### src/rtl/cache_pkg.sv
// cache_pkg: shared types and constants for the
// write-back cache slice.
package cache_pkg;

  typedef enum logic [2:0] {
    IDLE,
    LOOKUP,
    WRITEBACK,
    REFILL,
    RESP
  } state_t;

  localparam logic REQ_READ  = 1'b0;
  localparam logic REQ_WRITE = 1'b1;

  localparam int CNT_W = 16;

  function automatic logic [CNT_W-1:0] sat_inc(
    input logic [CNT_W-1:0] v
  );
    return (&v) ? v : v + 1'b1;
  endfunction

endpackage

### src/rtl/cache_line_store.sv
// cache_line_store: valid/dirty/tag/data arrays,
// combinational read, synchronous write.
module cache_line_store #(
  parameter int DATA_W  = 32,
  parameter int INDEX_W = 6,
  parameter int TAG_W   = 6
) (
  input  logic               clk,
  input  logic               rst_n,
  input  logic [INDEX_W-1:0] rd_index,
  output logic               rd_valid,
  output logic               rd_dirty,
  output logic [TAG_W-1:0]   rd_tag,
  output logic [DATA_W-1:0]  rd_data,
  input  logic               wr_en,
  input  logic [INDEX_W-1:0] wr_index,
  input  logic [TAG_W-1:0]   wr_tag,
  input  logic [DATA_W-1:0]  wr_data,
  input  logic               wr_dirty
);

  localparam int LINES = 1 << INDEX_W;

  logic [LINES-1:0]  valid_q;
  logic [LINES-1:0]  dirty_q;
  logic [TAG_W-1:0]  tag_q  [LINES];
  logic [DATA_W-1:0] data_q [LINES];

  // line status bits, cleared asynchronously
  always_ff @(posedge clk or negedge rst_n) begin
    if (!rst_n) begin
      valid_q <= '0;
      dirty_q <= '0;
    end else if (wr_en) begin
      valid_q[wr_index] <= 1'b1;
      dirty_q[wr_index] <= wr_dirty;
    end
  end

  // tag and data payload, no reset needed
  always_ff @(posedge clk) begin
    if (wr_en) begin
      tag_q[wr_index]  <= wr_tag;
      data_q[wr_index] <= wr_data;
    end
  end

  assign rd_valid = valid_q[rd_index];
  assign rd_dirty = dirty_q[rd_index];
  assign rd_tag   = tag_q[rd_index];
  assign rd_data  = data_q[rd_index];

endmodule

### src/rtl/cache_wb.sv
// cache_wb: direct-mapped write-back write-allocate
// cache, one word per line, with hit/miss counters.
module cache_wb
  import cache_pkg::*;
#(
  parameter int DATA_W  = 32,
  parameter int ADDR_W  = 12,
  parameter int INDEX_W = 6
) (
  input  logic              clk,
  input  logic              rst_n,
  input  logic              req_valid,
  output logic              req_ready,
  input  logic              req_we,
  input  logic [ADDR_W-1:0] req_addr,
  input  logic [DATA_W-1:0] req_wdata,
  output logic              rsp_valid,
  output logic [DATA_W-1:0] rsp_rdata,
  output logic              mem_valid,
  input  logic              mem_ready,
  output logic              mem_we,
  output logic [ADDR_W-1:0] mem_addr,
  output logic [DATA_W-1:0] mem_wdata,
  input  logic [DATA_W-1:0] mem_rdata,
  output logic [15:0]       hit_cnt,
  output logic [15:0]       miss_cnt
);

  localparam int TAG_W = ADDR_W - INDEX_W;

  state_t state_q, state_d;

  logic              we_q;
  logic [ADDR_W-1:0] addr_q;
  logic [DATA_W-1:0] wdata_q;
  logic [DATA_W-1:0] rsp_q;
  logic [CNT_W-1:0]  hit_q;
  logic [CNT_W-1:0]  miss_q;

  logic [INDEX_W-1:0] idx;
  logic [TAG_W-1:0]   tag;
  logic               line_valid;
  logic               line_dirty;
  logic [TAG_W-1:0]   line_tag;
  logic [DATA_W-1:0]  line_data;
  logic               hit;
  logic               wr_en;
  logic               wr_dirty;
  logic [DATA_W-1:0]  wr_data;

  assign idx = addr_q[INDEX_W-1:0];
  assign tag = addr_q[ADDR_W-1:INDEX_W];
  assign hit = line_valid && (line_tag == tag);

  cache_line_store #(
    .DATA_W  (DATA_W),
    .INDEX_W (INDEX_W),
    .TAG_W   (TAG_W)
  ) u_store (
    .clk      (clk),
    .rst_n    (rst_n),
    .rd_index (idx),
    .rd_valid (line_valid),
    .rd_dirty (line_dirty),
    .rd_tag   (line_tag),
    .rd_data  (line_data),
    .wr_en    (wr_en),
    .wr_index (idx),
    .wr_tag   (tag),
    .wr_data  (wr_data),
    .wr_dirty (wr_dirty)
  );

  // state register
  always_ff @(posedge clk or negedge rst_n) begin
    if (!rst_n) state_q <= IDLE;
    else        state_q <= state_d;
  end

  // next-state logic
  always_comb begin
    state_d = state_q;
    case (state_q)
      IDLE:
        if (req_valid) state_d = LOOKUP;
      LOOKUP:
        if (hit)
          state_d = RESP;
        else if (line_valid && line_dirty)
          state_d = WRITEBACK;
        else
          state_d = REFILL;
      WRITEBACK:
        if (mem_ready) state_d = REFILL;
      REFILL:
        if (mem_ready) state_d = RESP;
      RESP:
        state_d = IDLE;
      default:
        state_d = IDLE;
    endcase
  end

  // handshake and memory-side outputs
  always_comb begin
    req_ready = 1'b0;
    rsp_valid = 1'b0;
    mem_valid = 1'b0;
    mem_we    = 1'b0;
    mem_addr  = '0;
    mem_wdata = '0;
    case (state_q)
      IDLE: req_ready = 1'b1;
      WRITEBACK: begin
        mem_valid = 1'b1;
        mem_we    = 1'b1;
        mem_addr  = {line_tag, idx};
        mem_wdata = line_data;
      end
      REFILL: begin
        mem_valid = 1'b1;
        mem_addr  = addr_q;
      end
      RESP: rsp_valid = 1'b1;
      default: ;
    endcase
  end

  // line update: write hit, or refill merged with write
  always_comb begin
    wr_en    = 1'b0;
    wr_data  = wdata_q;
    wr_dirty = 1'b1;
    case (state_q)
      LOOKUP:
        wr_en = hit && (we_q == REQ_WRITE);
      REFILL: begin
        wr_en    = mem_ready;
        wr_dirty = (we_q == REQ_WRITE);
        if (we_q == REQ_READ) wr_data = mem_rdata;
      end
      default: ;
    endcase
  end

  // request capture on acceptance
  always_ff @(posedge clk or negedge rst_n) begin
    if (!rst_n) begin
      we_q    <= REQ_READ;
      addr_q  <= '0;
      wdata_q <= '0;
    end else if (state_q == IDLE && req_valid) begin
      we_q    <= req_we;
      addr_q  <= req_addr;
      wdata_q <= req_wdata;
    end
  end

  // response word: line data on hit, final word on refill
  always_ff @(posedge clk or negedge rst_n) begin
    if (!rst_n) begin
      rsp_q <= '0;
    end else if (state_q == LOOKUP && hit) begin
      rsp_q <= (we_q == REQ_WRITE) ? wdata_q : line_data;
    end else if (state_q == REFILL && mem_ready) begin
      rsp_q <= wr_data;
    end
  end

  // saturating hit/miss statistics
  always_ff @(posedge clk or negedge rst_n) begin
    if (!rst_n) begin
      hit_q  <= '0;
      miss_q <= '0;
    end else if (state_q == LOOKUP) begin
      if (hit) hit_q  <= sat_inc(hit_q);
      else     miss_q <= sat_inc(miss_q);
    end
  end

  assign rsp_rdata = rsp_q;
  assign hit_cnt   = hit_q;
  assign miss_cnt  = miss_q;

endmodule

### config.mk
export PLATFORM = asap7
export DESIGN_NAME = cache_wb
export DESIGN_NICKNAME = d
export VERILOG_FILES = /design/src/rtl/cache_pkg.sv /design/src/rtl/cache_line_store.sv /design/src/rtl/cache_wb.sv
export SDC_FILE = /design/constraint.sdc
export NUM_CORES = 2
export LEC_CHECK = 0
export BUFFER_PORTS_ARGS = -buffer_cell BUFx2_ASAP7_75t_R
export CORE_MARGIN = 0.5
export CORE_UTILIZATION = 31
export CORNER = WC
export DETAILED_ROUTE_END_ITERATION = 6
export SYNTH_ARGS = -nofsm -noshare
export SYNTH_HDL_FRONTEND = slang
export SYNTH_HIERARCHICAL = 1
export SYNTH_MINIMUM_KEEP_SIZE = 0
export SYNTH_SLANG_ARGS = --single-unit
export TNS_END_PERCENT = 5
### constraint.sdc
# times in ps, capacitances in fF
create_clock -name clk -period 1666 [get_ports clk]
set_input_delay 333.2 -clock clk [delete_from_list [all_inputs] [get_ports clk]]
set_output_delay 333.2 -clock clk [all_outputs]
set_load 2 [all_outputs]
==> key figures <==
Status
  • Status: complete, no violations

Global route
  • Vias in the first global route: approximately 100k
  • First-pass GRT wire length: about 71000 um
  • Tot GR Track Use: about a tenth
  • Global route overflow: 0
  • Largest net degree at the start of global routing: between 100 and 150

Drt
  • Drt drc: 0
  • Vias/cell: 8.57
  • WL/cell: ~3.5 um
  • DR pass1 iterations: 6
  • Routed via count: about 120k
  • Initial drt markers: about 3600
  • DRT antenna net count: 0
  • Routed wire length: between 50000 and 60000 um

Cells and area
  • # diodes: 0
  • Layout Cells excl Fill: ~15000
  • Share of cells above drive strength 1: 20.2%
  • P&R area growth vs syn: 4.08%
  • Multi-input gate area in the final layout: around 850 sq um
  • Filler cells: roughly 26000
  • Storage cell area: ~800 sq um
  • Nets: about 14000

Synth
  • Commonest cells post-synth: AO21x1 (2950), NOR2x1 (2571), DFFHQNx1 (2432), BUFx2 (1217), OA211x2 (955)
  • Top_reg_cell synth: DFFHQNx1
  • Synthesized cell area: 1790 sq um
  • Seq cells post-synth: ~2700
  • Synth Area per Inst: about 0.13 sq um
  • Yosys top cell area share: approximately two fifths
  • Unique cell type count in the Yosys netlist: between 40 and 50
  • Cells after Synth: around 14000
  • Most common cell in the synthesized netlist: AO21x1
  • Top post-synthesis cells by area: DFFHQNx1 (40%), AO21x1 (14%), NOR2x1 (13%)
  • Ys async rst share: under 10%
  • Synth Warn #: 33
  • Register area share after synthesis: 44.6%
  • Area leader, netlist: DFFHQNx1

Worst setup path
  • CP Cell Sequence: INVx4 -> BUFx5 -> BUFx6f -> BUFx5 -> BUFx5 -> NAND2x1 -> OA211x2 -> OA21x2 -> OR4x1 -> OA21x2 -> OA222x2 -> AND2x2 -> BUFx2
  • Critical path endpoint category: output port
  • R2R Path Start: addr_q[1]
  • CP max stage delay: between 100 and 150 ps
  • Critical Path RT: between 1000 and 1500 ps
  • Worst Path Max Fanout: 69
  • Critical path's most frequent cell: BUFx5
  • CP Launch Point: addr_q[0]
  • Crit path arrival time: roughly 1300 ps
  • Slowest stage cell, crit path: BUFx5
  • Nature of the critical path startpoint: flop
  • CP Class: reg -> out

Floorplanning
  • Die ar.: 5930 sq um
  • IO Pins: ~190
  • Die width: between 70 and 80 um
  • Height of the die: ~77 um
  • Initial Utilization: a little under a third
  • Core Rows: between 200 and 300
  • Core area: approximately 5800 sq um

STA
  • RSZ-0062 raised after global routing: no
  • Worst slew pin tran: slightly above 300 ps
  • Clock Skew: 18.7 ps
  • Rel. slew slack: around 4.5%
  • Crit path time final: about 1600 ps
  • Fmax: approximately 630 MHz
  • Final-report hold violation count: 0
  • Final period util: between 90 and 100%
  • Setup_tns: 0 ps
  • Setup violators final: 0
  • Fin. max-slew vios: 0

Place
  • Post-DP HPWL: 32000 um
  • DP Cell Count: about 14000
  • IO Port Bufs: between 150 and 200
  • RD Place Congestion: 0.588

Clock tree
  • CTS buffer count: about 160
  • Post-CTS Setup Bufs: 0
  • Worst-Skew Late Latency: about 170 ps
  • PostCTS Resize Cnt: 0
  • Hold Buf Count CTS: 0
  • CTS clk-pin slew, worst paths: about 22 ps
  • H-tree depth: 4
  • Root Buffer: BUFx16f
  • CTS tree: built
  • CTS Sinks: roughly 2700
  • Max Buffers Root-to-Sink: 4

Run
  • MaxCap Viol Count: 0

Worst hold path
  • Hold wc startpoint: u_store/valid_q[34]
  • Worst hold path class: reg -> reg

Power and ir drop
  • Leak: ~22000 nW
  • VDD IR max: 2.10 mV
  • Power Dens Cells: ~4200 nW/um^2
## cell usage in the layout (no fill, tap or decap), types with 17 or more instances in the layout
cell type / count
AO21x1: 2950
NOR2x1: 2571
DFFHQNx1: 2432
OA211x2: 955
NAND2x1: 846
INVx1: 806
AND2x2: 442
BUFx2: 328
DFFASRHQNx1: 240
TIEHIx1: 240
OR2x2: 214
OR4x1: 187
AOI211x1: 173
OA21x2: 162
BUFx24: 154
BUFx5: 115
BUFx3: 88
OR3x1: 73
AND3x1: 64
BUFx6f: 55
AO221x1: 53
AOI21x1: 47
OAI21x1: 44
OA222x2: 38
OR5x1: 32
BUFx4f: 24
INVx3: 20
AO33x2: 20
BUFx16f: 19
OAI22x1: 18
BUFx10: 17
OA33x2: 17
## final cells by class
type	instances	share of cell area [%]
tie cells	240	0.563
inverters	825	1.97
repair buffers	560	2.77
well taps	986	1.54
clock buffers	245	4.38
clock inverters	33	0.218
flip-flops and latches	2672	42.9
multi-input cells	8981	45.7
## report_power, final
| group | switching [mW] | total, mW | internal [mW] |
|---|---|---|---|
| clock network | 0.549 | 1.42 | 0.865 |
| registers | 0.433 | 3.09 | 2.65 |
| logic | 1.81 | 3.39 | 1.57 |
## metal layers
metal / wire [um] / track usage (%)
M2: 20100 / 23.9
M3: 24600 / 20.2
M4: 5160 / 2.02
M5: 1310 / 1.66
M6: 38 / 0.0640
M7: 2 / 0
## flip-flops by register name, summed over array words and instances, names as in the netlist, 16 cells and up
name             cells
rsp_rdata           32
u_store/dirty_q     64
u_store/data_q    2048
u_store/tag_q      384
u_store/valid_q     64
wdata_q             32
miss_cnt            16
hit_cnt             16
## critical path: cells and delay by family (launching register included)
kind            cells  cell delay, ps
compound gates      4             201
buf+inv             6             526
simple gates        3             131
flops               1             113
## metrics by stage
step           instance area (sq um)  setup slack, ps  hold slack, ps  util [%]  power (mW)
2_1_floorplan                   1800              496            81.7         -        5.93
3_3_place_gp                    1780              266            84.9      30.9        6.49
3_5_place_dp                    1780              257            84.3      30.9        6.49
4_1_cts                         1870             87.8            85.6      32.4        7.88
5_1_grt                         1870             43.7            88.7      32.4        8.11
6_report                        1870             66.2            86.3      32.4        7.90
## worst paths after layout
path | endpoint | slack, ps | depth (start not counted)
worst max-delay path | mem_wdata[2] | 66 | 13
worst min-delay path | u_store/valid_q[34] | 86 | 1
worst max register to register | u_store/data_q[7][25] | 205 | 19
worst min register to register | u_store/valid_q[34] | 86 | 1
max in group asynchronous | u_store/valid_q[38] | 1124 | 3
min in group asynchronous | wdata_q[11] | 165 | 1
## cell families after synthesis
kind of cell | share of synthesized area [%]
AND/OR/NAND/NOR | 22.0
buffers and inverters | 7.83
flip-flops | 44.6
other | 0.00488
AO/OA/AOI/OAI | 25.2
XOR/XNOR | 0.251
Note: power is estimated with default switching activity, not from simulation.
